[src/rtl/i2c_reg_seq_if.sv]
`timescale 1ns/1ps
`default_nettype none
// ============================================================================
//  Module   : i2c_reg_seq_if
//  Brief    : Command bus between the register sequencer and a byte-level
//             I2C master engine.
//  Revision : 1.0
// ============================================================================
interface i2c_reg_seq_if;
  logic [2:0] m_cmd;        // START=000 WR=001 RD=010 STOP=011 RESTART=100
  logic [7:0] m_din;        // byte to send; for RD bit0 is the master ACK bit
  logic       m_wr;         // one-cycle command strobe
  logic       m_ready;      // engine can accept a command
  logic       m_done_tick;  // engine finished a WR/RD byte
  logic       m_ack;        // ACK bit of the last byte (0 = ACK)
  logic [7:0] m_dout;       // byte received by the engine

  // Sequencer side: issues commands, observes engine status.
  modport master (
    output m_cmd, m_din, m_wr,
    input  m_ready, m_done_tick, m_ack, m_dout
  );

  // Engine side: consumes commands, reports status.
  modport slave (
    input  m_cmd, m_din, m_wr,
    output m_ready, m_done_tick, m_ack, m_dout
  );
endinterface
`default_nettype wire

[src/rtl/i2c_reg_seq.sv]
`timescale 1ns/1ps
`default_nettype none
// ============================================================================
//  Module   : i2c_reg_seq
//  Brief    : Sequences one I2C register write or read as a list of byte-level
//             commands to an I2C master engine (START/WR/RESTART/RD/STOP).
//  Revision : 1.0
// ============================================================================
module i2c_reg_seq #(
  parameter bit STOP_ON_NACK = 1'b1   // 1: jump to STOP on slave NACK
) (
  input  wire logic        clk,
  input  wire logic        rst_n,
  input  wire logic        start,
  input  wire logic        rw,
  input  wire logic [6:0]  dev_addr,
  input  wire logic [7:0]  reg_addr,
  input  wire logic [7:0]  wdata,
  output logic             busy,
  output logic             done,
  output logic [7:0]       rdata,
  output logic             nack_err,
  i2c_reg_seq_if.master    m_bus
);

  localparam logic [2:0] ST_IDLE   = 3'd0;
  localparam logic [2:0] ST_ISSUE  = 3'd1;
  localparam logic [2:0] ST_SEND   = 3'd2;
  localparam logic [2:0] ST_SETTLE = 3'd3;
  localparam logic [2:0] ST_WAIT   = 3'd4;
  localparam logic [2:0] ST_FINISH = 3'd5;

  localparam logic [2:0] CMD_START   = 3'b000;
  localparam logic [2:0] CMD_WR      = 3'b001;
  localparam logic [2:0] CMD_RD      = 3'b010;
  localparam logic [2:0] CMD_STOP    = 3'b011;
  localparam logic [2:0] CMD_RESTART = 3'b100;

  // Index of the STOP step in each sequence; also the highest legal step.
  localparam logic [2:0] STEP_STOP_WR = 3'd4;
  localparam logic [2:0] STEP_STOP_RD = 3'd6;

  logic [2:0] state_q, state_d;
  logic [2:0] step_q, step_d;
  logic       rw_q, rw_d;
  logic [6:0] dev_q, dev_d;
  logic [7:0] reg_q, reg_d;
  logic [7:0] wdata_q, wdata_d;
  logic       busy_q, busy_d;
  logic       done_q, done_d;
  logic [7:0] rdata_q, rdata_d;
  logic       nack_q, nack_d;
  logic [2:0] m_cmd_q, m_cmd_d;
  logic [7:0] m_din_q, m_din_d;
  logic       m_wr_q, m_wr_d;
  logic       tick_seen_q, tick_seen_d;
  logic       abort_q, abort_d;

  // Command and data byte for a given step. Any step outside the sequence
  // decodes to STOP so a corrupted counter can only end the transaction.
  function automatic logic [10:0] step_decode(
    input logic       is_rd,
    input logic [2:0] step,
    input logic [6:0] dev,
    input logic [7:0] ra,
    input logic [7:0] wd
  );
    logic [10:0] r;
    r = {CMD_STOP, 8'h00};
    if (!is_rd) begin
      case (step)
        3'd0:    r = {CMD_START, 8'h00};
        3'd1:    r = {CMD_WR, dev, 1'b0};
        3'd2:    r = {CMD_WR, ra};
        3'd3:    r = {CMD_WR, wd};
        default: r = {CMD_STOP, 8'h00};
      endcase
    end else begin
      case (step)
        3'd0:    r = {CMD_START, 8'h00};
        3'd1:    r = {CMD_WR, dev, 1'b0};
        3'd2:    r = {CMD_WR, ra};
        3'd3:    r = {CMD_RESTART, 8'h00};
        3'd4:    r = {CMD_WR, dev, 1'b1};
        3'd5:    r = {CMD_RD, 8'h01};   // single byte read, master NACKs it
        default: r = {CMD_STOP, 8'h00};
      endcase
    end
    return r;
  endfunction

  // WAIT qualifiers: byte commands need a done tick (now or earlier) plus
  // m_ready; bus-condition commands need only m_ready.
  logic       is_byte;
  logic       first_tick;
  logic       advance;
  logic       abort_now;
  logic [2:0] stop_step;

  assign is_byte    = (m_cmd_q == CMD_WR) || (m_cmd_q == CMD_RD);
  assign first_tick = is_byte && m_bus.m_done_tick && !tick_seen_q;
  assign advance    = m_bus.m_ready && (!is_byte || tick_seen_q || m_bus.m_done_tick);
  assign abort_now  = STOP_ON_NACK && first_tick && (m_cmd_q == CMD_WR) && m_bus.m_ack;
  assign stop_step  = rw_q ? STEP_STOP_RD : STEP_STOP_WR;

  // State register and all registered outputs.
  always_ff @(posedge clk or negedge rst_n) begin
    if (!rst_n) begin
      state_q     <= ST_IDLE;
      step_q      <= 3'd0;
      rw_q        <= 1'b0;
      dev_q       <= 7'd0;
      reg_q       <= 8'd0;
      wdata_q     <= 8'd0;
      busy_q      <= 1'b0;
      done_q      <= 1'b0;
      rdata_q     <= 8'd0;
      nack_q      <= 1'b0;
      m_cmd_q     <= CMD_START;
      m_din_q     <= 8'd0;
      m_wr_q      <= 1'b0;
      tick_seen_q <= 1'b0;
      abort_q     <= 1'b0;
    end else begin
      state_q     <= state_d;
      step_q      <= step_d;
      rw_q        <= rw_d;
      dev_q       <= dev_d;
      reg_q       <= reg_d;
      wdata_q     <= wdata_d;
      busy_q      <= busy_d;
      done_q      <= done_d;
      rdata_q     <= rdata_d;
      nack_q      <= nack_d;
      m_cmd_q     <= m_cmd_d;
      m_din_q     <= m_din_d;
      m_wr_q      <= m_wr_d;
      tick_seen_q <= tick_seen_d;
      abort_q     <= abort_d;
    end
  end

  // Next-state logic.
  always_comb begin
    state_d = state_q;
    case (state_q)
      ST_IDLE:   if (start) state_d = ST_ISSUE;
      ST_ISSUE:  if (m_bus.m_ready) state_d = ST_SEND;
      ST_SEND:   state_d = ST_SETTLE;
      ST_SETTLE: state_d = ST_WAIT;
      ST_WAIT:   if (advance) state_d = (m_cmd_q == CMD_STOP) ? ST_FINISH : ST_ISSUE;
      ST_FINISH: state_d = ST_IDLE;
      default:   state_d = ST_IDLE;
    endcase
  end

  // Datapath and output register updates for each state.
  always_comb begin
    step_d      = step_q;
    rw_d        = rw_q;
    dev_d       = dev_q;
    reg_d       = reg_q;
    wdata_d     = wdata_q;
    busy_d      = busy_q;
    done_d      = 1'b0;
    rdata_d     = rdata_q;
    nack_d      = nack_q;
    m_cmd_d     = m_cmd_q;
    m_din_d     = m_din_q;
    m_wr_d      = 1'b0;
    tick_seen_d = tick_seen_q;
    abort_d     = abort_q;
    case (state_q)
      ST_IDLE: begin
        if (start) begin
          rw_d    = rw;
          dev_d   = dev_addr;
          reg_d   = reg_addr;
          wdata_d = wdata;
          nack_d  = 1'b0;
          step_d  = 3'd0;
          abort_d = 1'b0;
          busy_d  = 1'b1;
        end
      end
      ST_ISSUE: begin
        if (m_bus.m_ready) begin
          {m_cmd_d, m_din_d} = step_decode(rw_q, step_q, dev_q, reg_q, wdata_q);
          m_wr_d             = 1'b1;
        end
      end
      ST_SETTLE: begin
        // Ticks from an earlier byte must not satisfy this one.
        tick_seen_d = 1'b0;
      end
      ST_WAIT: begin
        if (first_tick) begin
          tick_seen_d = 1'b1;
          if (m_cmd_q == CMD_WR && m_bus.m_ack) begin
            nack_d = 1'b1;
            if (STOP_ON_NACK) abort_d = 1'b1;
          end
          if (m_cmd_q == CMD_RD) rdata_d = m_bus.m_dout;
        end
        if (advance) begin
          if (m_cmd_q == CMD_STOP)
            done_d = 1'b1;
          else if (abort_q || abort_now || step_q >= stop_step)
            step_d = stop_step;
          else
            step_d = step_q + 3'd1;
        end
      end
      ST_FINISH: begin
        busy_d = 1'b0;
      end
      default: ;
    endcase
  end

  assign busy        = busy_q;
  assign done        = done_q;
  assign rdata       = rdata_q;
  assign nack_err    = nack_q;
  assign m_bus.m_cmd = m_cmd_q;
  assign m_bus.m_din = m_din_q;
  assign m_bus.m_wr  = m_wr_q;

endmodule
`default_nettype wire

[src/flat_wrapper.sv]
// flat-port wrapper written by rule: the top's interface ports become plain ports
module i2c_reg_seq_flat 
#(
  parameter bit STOP_ON_NACK = 1'b1                                   
)
  (clk, rst_n, start, rw, dev_addr, reg_addr, wdata, busy, done, rdata, nack_err, m_bus_m_cmd, m_bus_m_din, m_bus_m_wr, m_bus_m_ready, m_bus_m_done_tick, m_bus_m_ack, m_bus_m_dout);
  i2c_reg_seq_if m_bus_i ();
  input  wire logic clk;
  input  wire logic rst_n;
  input  wire logic start;
  input  wire logic rw;
  input  wire logic [6:0] dev_addr;
  input  wire logic [7:0] reg_addr;
  input  wire logic [7:0] wdata;
  output logic busy;
  output logic done;
  output logic [7:0] rdata;
  output logic nack_err;
  output wire logic [$bits(m_bus_i.m_cmd)-1:0] m_bus_m_cmd;
  output wire logic [$bits(m_bus_i.m_din)-1:0] m_bus_m_din;
  output wire logic [$bits(m_bus_i.m_wr)-1:0] m_bus_m_wr;
  input wire logic [$bits(m_bus_i.m_ready)-1:0] m_bus_m_ready;
  input wire logic [$bits(m_bus_i.m_done_tick)-1:0] m_bus_m_done_tick;
  input wire logic [$bits(m_bus_i.m_ack)-1:0] m_bus_m_ack;
  input wire logic [$bits(m_bus_i.m_dout)-1:0] m_bus_m_dout;
  assign m_bus_m_cmd = m_bus_i.m_cmd;
  assign m_bus_m_din = m_bus_i.m_din;
  assign m_bus_m_wr = m_bus_i.m_wr;
  assign m_bus_i.m_ready = m_bus_m_ready;
  assign m_bus_i.m_done_tick = m_bus_m_done_tick;
  assign m_bus_i.m_ack = m_bus_m_ack;
  assign m_bus_i.m_dout = m_bus_m_dout;
  i2c_reg_seq #(.STOP_ON_NACK(STOP_ON_NACK)) u_core (.clk(clk), .rst_n(rst_n), .start(start), .rw(rw), .dev_addr(dev_addr), .reg_addr(reg_addr), .wdata(wdata), .busy(busy), .done(done), .rdata(rdata), .nack_err(nack_err), .m_bus(m_bus_i));
endmodule
[config.mk]
export PLATFORM = asap7
export DESIGN_NAME = i2c_reg_seq_flat
export DESIGN_NICKNAME = d
export VERILOG_FILES = /design/src/rtl/i2c_reg_seq_if.sv /design/src/rtl/i2c_reg_seq.sv /design/src/flat_wrapper.sv
export SDC_FILE = /design/constraint.sdc
export NUM_CORES = 1
export LEC_CHECK = 0
export ABC_AREA = 1
export BUFFER_PORTS_ARGS = -buffer_cell BUFx2_ASAP7_75t_R
export CAP_MARGIN = 30
export CORE_ASPECT_RATIO = 1.1
export CORE_UTILIZATION = 48
export CORNER = BC
export CTS_BUF_LIST = BUFx4_ASAP7_75t_R
export CTS_CLUSTER_DIAMETER = 25
export CTS_CLUSTER_SIZE = 16
export DETAILED_ROUTE_END_ITERATION = 10
export PLACE_DENSITY = 0.74
export SKIP_CTS_REPAIR_TIMING = 1
export SYNTH_ARGS = -nofsm -noshare
export SYNTH_HDL_FRONTEND = slang
export SYNTH_SLANG_ARGS = --single-unit
[constraint.sdc]
# times in ps, capacitances in fF
create_clock -name clk -period 500 [get_ports clk]
set_input_delay 50 -clock clk [delete_from_list [all_inputs] [get_ports clk]]
set_output_delay 50 -clock clk [all_outputs]
set_load 1 [all_outputs]
==> reports/results.ini, run 1 <==
[power]
power_frac_comb = 0.453
seq_power_share = 0.419
p_sw_mw = 0.2567
switching_share = 0.3893
clkPwrFrac = 0.128
irDropWorstVdd_mv = 2.678
intPower_mw = 0.4026
p_per_area_nw_per_um2 = 12800
p_leak_nw = 25.39

[worst_setup_path]
crit_path_max_fanout = 23
path_cells = NAND2x2 > NOR2x1 > AND2x2 > INVx2 > AO21x1
critPathMaxStageDelay_ps = 58
arrival_ps = 282
crit_slowest_cell = DFFASRHQNx1
end_kind = register
crit_required_ps = 531
r2r_cells = 5
criticalPathCategory = register to register
crit_path_start_kind = register

[layout]
fillers = 496
multi_input_area_um2 = 18.47
nets = 454
drive_gt1_frac = 0.2686
layout_commonest_cell = BUFx2
mostFrequentLayoutCells = BUFx2, INVx1, DFFASRHQNx1, TIEHIx1, AO21x1
syn_to_final_growth_pct = 19.93
antenna_cells = 0
post-route-util = 0.5910
seq_area_um2 = 20.47

[global_routing]
grt_usage = 0.07452
grt_pass1_vias = 2828
grt_max_degree = 55
overflow = 0
grt_pass1_wl_um = 1275

[timing]
fin_skew_ps = 3.376
finalSetupTns_ps = 0
hold_viol = 0
period_minus_slack_ps = 250.7
rsz0062_at_grt = no
finalCritPeriodShare = 0.5015
timing.fmax_mhz = 3988
hold_ws_ps = 14.74
tightest_slew_ps = 183.6
finalMaxSlewViolations = 0
relSlewSlack = 0.4262
finalSetupViolCount = 0
setup_slack_ps = 249.3

[synthesis]
synth.distinct_cells = 31
synth.avg_cell_area_um2 = 0.1394
seq_area_frac_synth = 0.4767
netlist_area_um2 = 42.94
ys_warn_count = 1
synthTopCellsByArea = DFFASRHQNx1, AO21x1, INVx1
yosysTopAreaCellShare = 0.4767
yosys.area.top_type = DFFASRHQNx1
syn_inst = 308
ys_ff_latch = 54

[clock_tree]
clk_pin_slew_worst_paths_ps = 24
cts-htree-levels = 2
cts.sinks = 54
cts_buffer_depth = 2
numCtsBuffers = 5
cts_tree = done
clock_latency_ps = 45
cts-root-buf = BUFx4

[placement]
hpwl_um = 576.4
pre_cts_slack_ps = 253.5
gp_congestion = 0.5250
placement.io_buffers = 60

[drt]
wl_per_cell_um = 1.566
drc = 0
via_per_inst = 5.961
wl_um = 766
ant_nets = 0
firstDrtPassIters = 2
route.vias.total = 2915
drtIter0Drc = 85

[floorplan]
die_h_um = 11.92
initial_utilization = 0.4928
die_w_um = 11.02
rows = 36
ioPinCount = 61
core_area_um2 = 87.13
die_area_um2 = 131.3

[worst_hold_path]
hold_class = input port to register
holdPathStages = 2

[status]
status = complete, no violations

[flow_run]
max-cap-violations = 0

layout make-up:
type	instances	area share
Clock buffer	6	0.01189
Clock inverter	2	0.003114
Inverter	64	0.05719
Multi-Input combinational cell	177	0.3587
Sequential cell	54	0.3975
Tap cell	72	0.04077
Tie cell	54	0.04587
Timing Repair Buffer	60	0.08494
power groups by stage:
stage / Clock (mW) / Combinational [mW] / Sequential, mW
finish: 0.0843 / 0.299 / 0.276
CTS: 0.0846 / 0.301 / 0.276
floorplan: 0 / 0.249 / 0.277
global route: 0.0890 / 0.315 / 0.280
detailed placement: 0 / 0.300 / 0.282
global placement: 0 / 0.296 / 0.280
cell usage after synthesis:
cell type	instances
NAND3x1	3
INVx4	2
OR2x2	1
OAI22x1	2
NAND2x2	17
NOR3x1	2
AND2x4	1
AND2x2	6
OR3x1	2
INVx1	58
BUFx2	7
AND2x6	1
NOR2x2	1
NAND2x1	18
BUFx3	4
TIEHIx1	1
OR4x1	1
OAI21x1	7
DFFASRHQNx1	54
NOR2x1	20
AND3x1	27
OA211x2	4
INVx2	4
AND4x1	1
AOI221x1	4
AOI21x1	10
OA22x2	1
BUFx6f	1
OA21x2	5
XOR2x2	1
AO21x1	42
critical path: cells and delay by family, from the launching register on:
| kind | cells | cell delay [ps] |
|---|---|---|
| AO/OA/AOI/OAI | 1 | 21 |
| AND/OR/NAND/NOR | 3 | 117 |
| flip-flops | 1 | 58 |
| buffers and inverters | 1 | 33 |
layer usage:
layer  GRT usage  routed length, um
M2        0.1689                293
M3        0.1461                354
M4       0.02444                 75
M7             0                  0
M5       0.02684                 42
M6             0                  0
sequential cells by signal, indices dropped and copies added, names as in the netlist:
signal              flops
u_core.m_bus.m_din      8
u_core.rdata            8
u_core.reg_q            8
u_core.wdata_q          8
u_core.dev_q            7
u_core.m_bus.m_cmd      3
u_core.state_q          3
u_core.step_q           3
u_core.busy             1
u_core.done             1
u_core.m_bus.m_wr       1
u_core.nack_err         1
u_core.rw_q             1
u_core.tick_seen_q      1
per-stage QoR:
step                      power (mW)  cells  cell area, um^2
final                         0.6593    489            51.50
after floorplan               0.5260    361            45.26
after CTS                     0.6622    489            51.50
after detailed placement      0.5815    481            50.72
after global placement        0.5765    481            50.72
after global routing          0.6839    489            51.50
final timing paths:
kind,from,end,slack [ps]
setup reg to reg,u_core.state_q[1],u_core.dev_q[4],249
max in group asynchronous,rst_n,u_core.nack_err,424
hold reg to reg,u_core.busy,u_core.busy,39
min in group asynchronous,rst_n,u_core.rdata[3],36
setup / recovery,u_core.state_q[1],u_core.dev_q[4],249
hold / removal,wdata[4],u_core.wdata_q[4],15
logic make-up after synthesis:
group,count (synthesis),share of synthesized area
buffers and inverters,76,0.09202
XOR/XNOR,1,0.003735
AO/OA/AOI/OAI,75,0.1837
flip-flops,54,0.4767
AND/OR/NAND/NOR,101,0.2428
other,1,0.001019
No activity file was read; power rests on OpenSTA's default activity.
==> inputs of run 2 (changes only) <==
==> constraint.sdc (replaced) <==
# times in ps, capacitances in fF
create_clock -name clk -period 250 [get_ports clk]
set_input_delay 25 -clock clk [delete_from_list [all_inputs] [get_ports clk]]
set_output_delay 25 -clock clk [all_outputs]
set_load 1 [all_outputs]
==> run 2 against run 1 <==
The run now ends with hold timing unresolved. Via count up 1.5%. Flip-flop and latch count unchanged. Power up 100%. Non-clock buffer count up 15. Sequential power up 100%. First-iteration DRC count down 26%. Critical path depth up 2.
==> reports/results.ini, run 2 (synthesis gave the netlist of run 1 again) <==
[status]
status = finished with violations  ; was complete, no violations
violations = hold timing

[worst_setup_path]
cp-startpoint = u_core.m_bus.m_cmd[1]  ; was u_core.state_q[1]
path_cells = INVx4 > NAND3x1 > AOI21x1 > AND3x1 > AND2x6 > NAND2x2 > NAND2x2  ; was NAND2x2 > NOR2x1 > AND2x2 > INVx2 > AO21x1
cp_num_buf_inv = 1  ; unchanged
r2r_cells = 7  ; was 5
crit_required_ps = 281  ; was 531 ps
crit_path_max_fanout = 10  ; was 23
end_kind = register  ; unchanged
path_depth = 7  ; was 5
crit_family = simple AND/OR/NAND/NOR gates  ; unchanged
criticalPathCategory = register to register  ; unchanged
critPathMaxStageDelay_ps = 63  ; was 58 ps
crit_path_start_kind = register  ; unchanged
cp_common_cell = NAND2x2
reg2reg_slack_ps = 46  ; was 249 ps
cp-endpoint = u_core.rdata[3]  ; was u_core.dev_q[4]
timing.rr.end = u_core.rdata[3]  ; was u_core.dev_q[4]
crit_slowest_cell = DFFASRHQNx1  ; unchanged
arrival_ps = 235  ; was 282 ps
r2r_start = u_core.m_bus.m_cmd[1]  ; was u_core.state_q[1]

[worst_hold_path]
min_from = rw  ; was wdata[4]
hold_class = input port to register  ; unchanged
holdPathStages = 3  ; was 2

[layout]
fillers = 501  ; was 496
layout_commonest_cell = BUFx2  ; unchanged
nets = 469  ; was 454
mostFrequentLayoutCells = BUFx2, INVx1, DFFASRHQNx1, TIEHIx1, AO21x1  ; unchanged
syn_to_final_growth_pct = 22.41  ; was 19.93%
fin_area_um2 = 52.56  ; was 51.50 um^2
drive_gt1_frac = 0.2940  ; was 0.2686
antenna_cells = 0  ; unchanged
post-route-util = 0.6032  ; was 0.5910

[power]
irDropWorstVdd_mv = 5.345  ; was 2.678 mV
p_per_area_nw_per_um2 = 25150  ; was 12,800 nW/um^2
total_power_mw = 1.322  ; was 0.6593 mW
p_leak_nw = 26.02  ; was 25.39 nW

[floorplan]
core_area_um2 = 87.13  ; unchanged
ioPinCount = 61  ; unchanged
die_area_um2 = 131.3  ; unchanged
rows = 36  ; unchanged
die_h_um = 11.92  ; unchanged
die_w_um = 11.02  ; unchanged
initial_utilization = 0.4928  ; unchanged

[global_routing]
grt_usage = 0.07725  ; was 0.07452
grt_pass1_vias = 2879  ; was 2,828
grt_pass1_wl_um = 1310  ; was 1275 um
grt_max_degree = 55  ; unchanged
overflow = 0  ; unchanged

[timing]
period_minus_slack_ps = 203.8  ; was 250.7 ps
rsz0062_at_grt = no  ; unchanged
fin_skew_ps = 3.808  ; was 3.376 ps
finalSetupViolCount = 0  ; unchanged
finalCritPeriodShare = 0.8154  ; was 0.5015
finalMaxSlewViolations = 0  ; unchanged
finalSetupTns_ps = 0  ; unchanged
hold_ws_ps = -0.1153  ; was 14.74 ps
hold_viol = 2  ; was 0
tightest_slew_ps = 181.0  ; was 183.6 ps
timing.fmax_mhz = 4906  ; was 3988 MHz
relSlewSlack = 0.4345  ; was 0.4262

[drt]
route.vias.total = 2959  ; was 2,915
drtIter0Drc = 63  ; was 85
wl_um = 796  ; was 766 um
wl_per_cell_um = 1.579  ; was 1.566 um
ant_nets = 0  ; unchanged
drc = 0  ; unchanged
firstDrtPassIters = 3  ; was 2
via_per_inst = 5.871  ; was 5.961

[clock_tree]
cts_buffer_depth = 2  ; unchanged
clk_pin_slew_worst_paths_ps = 22  ; was 24 ps
numCtsBuffers = 5  ; unchanged
clock_latency_ps = 44  ; was 45 ps
cts.sinks = 54  ; unchanged
cts-root-buf = BUFx4  ; unchanged
cts-htree-levels = 2  ; unchanged
cts_tree = done  ; unchanged

[placement]
hpwl_um = 586.9  ; was 576.4 um
dpl-instance-area_um2 = 50.81  ; was 50.72 um^2
gp_congestion = 0.5144  ; was 0.5250
placement.io_buffers = 60  ; unchanged

[flow_run]
max-cap-violations = 0  ; unchanged

## run 2: cell types whose count changed in the layout (fill, tap and decap cells not counted), sizes merged
cell,before,now
BUF,66,81
## run 2: tightest hold or removal path, stage by stage
cell and delay (ps):
BUFx2 10, AND3x1 11, AO21x1 12
## run 2: metal layers
metal | track usage | vias up | routed length, um
M1 | - | 1166 | -
M6 | 0 | 0 | 0
M4 | 0.02383 | 38 | 73
M7 | 0 | - | 0
M2 | 0.1714 | 1603 | 295
M3 | 0.1571 | 152 | 384
M5 | 0.02587 | 0 | 43
## run 2: area by class of cell
| type | instances | area (um^2) | area share |
|---|---|---|---|
| clock inverters | 2 | 0.1166 | 0.002219 |
| inverters | 64 | 2.945 | 0.05603 |
| multi-input cells | 177 | 18.47 | 0.3515 |
| tie cells | 54 | 2.362 | 0.04494 |
| repair buffers | 75 | 5.482 | 0.1043 |
| well taps | 72 | 2.100 | 0.03994 |
| flip-flops and latches | 54 | 20.47 | 0.3895 |
| clock buffers | 6 | 0.6124 | 0.01165 |
## run 2: how the worst min path moves through the flow
stage / end / slack (ps)
after floorplan: u_core.busy / 8
after global routing: u_core.dev_q[0] / 0.09
after detailed placement: u_core.busy / 39
after global placement: u_core.busy / 39
final: u_core.rw_q / -0.1
after CTS: u_core.wdata_q[6] / -9
## run 2: report_power, final
part | internal [mW] | switching (mW)
sequential | 0.483 | 0.0684
combinational | 0.265 | 0.344
clock | 0.0605 | 0.100
## run 2: stage by stage
step / setup slack (ps) / instances
global placement: 55.57 / 482
floorplan: 66.27 / 361
global route: 39.55 / 504
detailed placement: 50.91 / 482
finish: 46.15 / 504
CTS: 47.59 / 490
==> inputs of run 3 (changes only) <==
--- a/config.mk
+++ b/config.mk
@@ -5,7 +5,7 @@
 export SDC_FILE = /design/constraint.sdc
 export NUM_CORES = 1
 export LEC_CHECK = 0
-export ABC_AREA = 1
+export ABC_AREA = 0
 export BUFFER_PORTS_ARGS = -buffer_cell BUFx2_ASAP7_75t_R
 export CAP_MARGIN = 30
 export CORE_ASPECT_RATIO = 1.1
@@ -15,7 +15,7 @@
 export CTS_CLUSTER_DIAMETER = 25
 export CTS_CLUSTER_SIZE = 16
 export DETAILED_ROUTE_END_ITERATION = 10
-export PLACE_DENSITY = 0.74
+export PLACE_DENSITY = 0.77
 export SKIP_CTS_REPAIR_TIMING = 1
 export SYNTH_ARGS = -nofsm -noshare
 export SYNTH_HDL_FRONTEND = slang
==> constraint.sdc (replaced) <==
# times in ps, capacitances in fF
create_clock -name clk -period 180 [get_ports clk]
set_input_delay 18 -clock clk [delete_from_list [all_inputs] [get_ports clk]]
set_output_delay 18 -clock clk [all_outputs]
set_load 1 [all_outputs]
==> run 3 against run 2 <==
The run now ends clean. Via count up 5.0%. Critical path type unchanged. Sequential power up 53%. Routed wire length up 1.9%. Global-route usage down 0.25 points. Non-clock buffer count up 79. Die area down 6.8%. Combinational power up 59%. Final area up 4.7%. First-iteration DRC count down 9.5%. Largest power group unchanged. Critical endpoint is now u_core.step_q[1]. Cell count up 4.8%.
==> reports/results.ini, run 3 <==
[global_routing]
grt_usage = 0.07472  ; was 0.07725
grt_use_m4 = 0.03347  ; was 0.02383
grt_busiest_layer = M2  ; unchanged
grt_use_m3 = 0.1505  ; was 0.1571
gr-usage-m2 = 0.1606  ; was 0.1714
grt_pass1_vias = 2680  ; was 2,879
overflow = 0  ; unchanged
grt_pass1_wl_um = 1204  ; was 1310 um
grt_max_degree = 35  ; was 55

[layout]
fin_cells = 528  ; was 504
drive_gt1_frac = 0.4413  ; was 0.2940
post-route-util = 0.6983  ; was 0.6032
antenna_cells = 0  ; unchanged
mostFrequentLayoutCells = BUFx2, DFFASRHQNx1, TIEHIx1  ; was BUFx2, INVx1, DFFASRHQNx1, TIEHIx1, AO21x1
syn_to_final_growth_pct = 39.61  ; was 22.41%
nets = 497  ; was 469
layout_commonest_cell = BUFx2  ; unchanged

[power]
irDropWorstVdd_mv = 8.472  ; was 5.345 mV
p_leak_nw = 28.44  ; was 26.02 nW
p_per_area_nw_per_um2 = 37000  ; was 25,150 nW/um^2

[synthesis]
ys_warn_count = 1  ; unchanged
synth_commonest_cells = DFFASRHQNx1, AO21x1, NOR2x1, INVx1, AND2x2  ; was INVx1, DFFASRHQNx1, AO21x1, AND3x1, NOR2x1
yosys.area.top_type = DFFASRHQNx1  ; unchanged
syn_inst = 260  ; was 308
netlist_area_um2 = 39.42  ; was 42.94 um^2
synth_ff_type = DFFASRHQNx1  ; unchanged
seq_area_frac_synth = 0.5192  ; was 0.4767
synthTopCellsByArea = DFFASRHQNx1, AO21x1, NOR2x1  ; was DFFASRHQNx1, AO21x1, INVx1
synth-async-reset-ratio = 1.000  ; unchanged
synth.distinct_cells = 34  ; was 31
yosysTopAreaCellShare = 0.5192  ; was 0.4767
synth.avg_cell_area_um2 = 0.1516  ; was 0.1394 um^2
post-synth-top-count-cell = DFFASRHQNx1  ; was INVx1
ys_ff_latch = 54  ; unchanged

[floorplan]
ioPinCount = 61  ; unchanged
die_w_um = 10.64  ; was 11.02 um
die_area_um2 = 122.4  ; was 131.3 um^2
core_area_um2 = 78.82  ; was 87.13 um^2
die_h_um = 11.51  ; was 11.92 um
rows = 34  ; was 36
initial_utilization = 0.5002  ; was 0.4928

[timing]
finalMaxSlewViolations = 0  ; unchanged
tightest_slew_ps = 66.63  ; was 181.0 ps
rsz0062_at_grt = yes  ; was no
hold_ws_ps = 0.7131  ; was -0.1153 ps
finalCritPeriodShare = 0.9871  ; was 0.8154
period_minus_slack_ps = 177.7  ; was 203.8 ps
fin_skew_ps = 3.266  ; was 3.808 ps
finalSetupViolCount = 0  ; unchanged
setup_slack_ps = 2.330  ; was 46.15 ps
timing.fmax_mhz = 5628  ; was 4906 MHz
relSlewSlack = 0.7918  ; was 0.4345
hold_viol = 0  ; was 2

[drt]
wl_um = 811  ; was 796 um
via_per_inst = 5.883  ; was 5.871
drtIter0Drc = 57  ; was 63
drc = 0  ; unchanged
wl_per_cell_um = 1.536  ; was 1.579 um
route.vias.total = 3106  ; was 2,959
ant_nets = 0  ; unchanged
firstDrtPassIters = 2  ; was 3

[worst_setup_path]
cp_num_buf_inv = 0  ; was 1
criticalPathCategory = register to register  ; unchanged
critPathMaxStageDelay_ps = 52  ; was 63 ps
path_cells = XNOR2x2 > OR4x1 > NAND3x1 > AO21x1 > AO32x1  ; was INVx4 > NAND3x1 > AOI21x1 > AND3x1 > AND2x6 > NAND2x2 > NAND2x2
arrival_ps = 209  ; was 235 ps
crit_family = flip-flops  ; was simple AND/OR/NAND/NOR gates
end_kind = register  ; unchanged
crit_path_start_kind = register  ; unchanged
crit_required_ps = 212  ; was 281 ps
crit_slowest_cell = DFFASRHQNx1  ; unchanged
crit_path_max_fanout = 3  ; was 10
reg2reg_slack_ps = 2  ; was 46 ps

[placement]
dp_cells = 444  ; was 482
gp_congestion = 0.5518  ; was 0.5144
pre_cts_slack_ps = 4.385  ; was 50.91 ps
hpwl_um = 552.9  ; was 586.9 um
placement.io_buffers = 60  ; unchanged

[clock_tree]
numCtsBuffers = 5  ; unchanged
cts_buffer_depth = 2  ; unchanged
cts.sinks = 54  ; unchanged
cts-htree-levels = 2  ; unchanged
cts_tree = done  ; unchanged
clock_latency_ps = 45  ; was 44 ps
clk_pin_slew_worst_paths_ps = 23  ; was 22 ps
cts-root-buf = BUFx4  ; unchanged

[status]
status = complete, no violations  ; was finished with violations

[flow_run]
max-cap-violations = 0  ; unchanged

[worst_hold_path]
hold_class = input port to register  ; unchanged

## run 3: changes by cell type after synthesis, moves of 7 or more
cell and change:
INVx1 -28, AND3x1 -20, NAND2x2 -17, NOR2x1 +14, OA222x2 +7, NAND2x1 -11
## run 3: final timing paths
kind                                          to  depth (start not counted)                   from
min reg2reg                u_core.m_bus.m_din[0]                          1  u_core.m_bus.m_din[0]
min                              u_core.nack_err                          3                  start
max in group asynchronous  u_core.m_bus.m_din[0]                          4                  rst_n
max                             u_core.step_q[1]                          5  u_core.m_bus.m_cmd[1]
min in group asynchronous  u_core.m_bus.m_din[7]                          4                  rst_n
max reg2reg                     u_core.step_q[1]                          5  u_core.m_bus.m_cmd[1]
## run 3: final cells by class
| class | instances | area (um^2) |
|---|---|---|
| fill | 384 | 23.78 |
| sequential | 54 | 20.47 |
| multi-input combinational | 157 | 15.97 |
| timing repair buffer | 154 | 11.82 |
| tie | 54 | 2.362 |
| tap | 68 | 1.983 |
| inverter | 33 | 1.487 |
| clock buffer | 5 | 0.5103 |
| clock inverter | 3 | 0.4374 |
## run 3: cells by family after synthesis
kind of cell | Yosys count | share of synthesized area
xor+xnor | 2 | 0.008136
buf+inv | 48 | 0.07507
other cells | 1 | 0.001109
simple gates | 81 | 0.1967
compound gates | 74 | 0.1997
flops | 54 | 0.5192
## run 3: per-stage QoR
step                      instance area, um^2  setup TNS [ps]  power (mW)
after global routing                    55.04         -0.9131       2.109
after global placement                  48.39               0       1.743
after floorplan                         41.76               0       1.558
after detailed placement                48.39               0       1.754
after CTS                               49.34               0       1.974
final                                   55.04               0       2.037
## run 3: worst reg2reg max path, stage by stage, from the launching register on
cell	delay, ps
DFFASRHQNx1	52
XNOR2x2	31
OR4x1	32
NAND3x1	17
AO21x1	15
AO32x1	18
## run 3: where the power goes
part / internal [mW] / switching, mW / leakage [nW] / total, mW
registers: 0.689 / 0.154 / 6.23 / 0.843
logic: 0.525 / 0.441 / 21.7 / 0.966
clock network: 0.0768 / 0.151 / 0.540 / 0.228
total: 1.29 / 0.746 / 28.4 / 2.04
## run 3: metal layers
metal	vias up	wire (um)	share of wire
M1	1217	-	-
M2	1656	276	0.34
M3	204	419	0.52
M4	29	90	0.11
M5	0	26	0.032
M6	0	0	0
M7	-	0	0
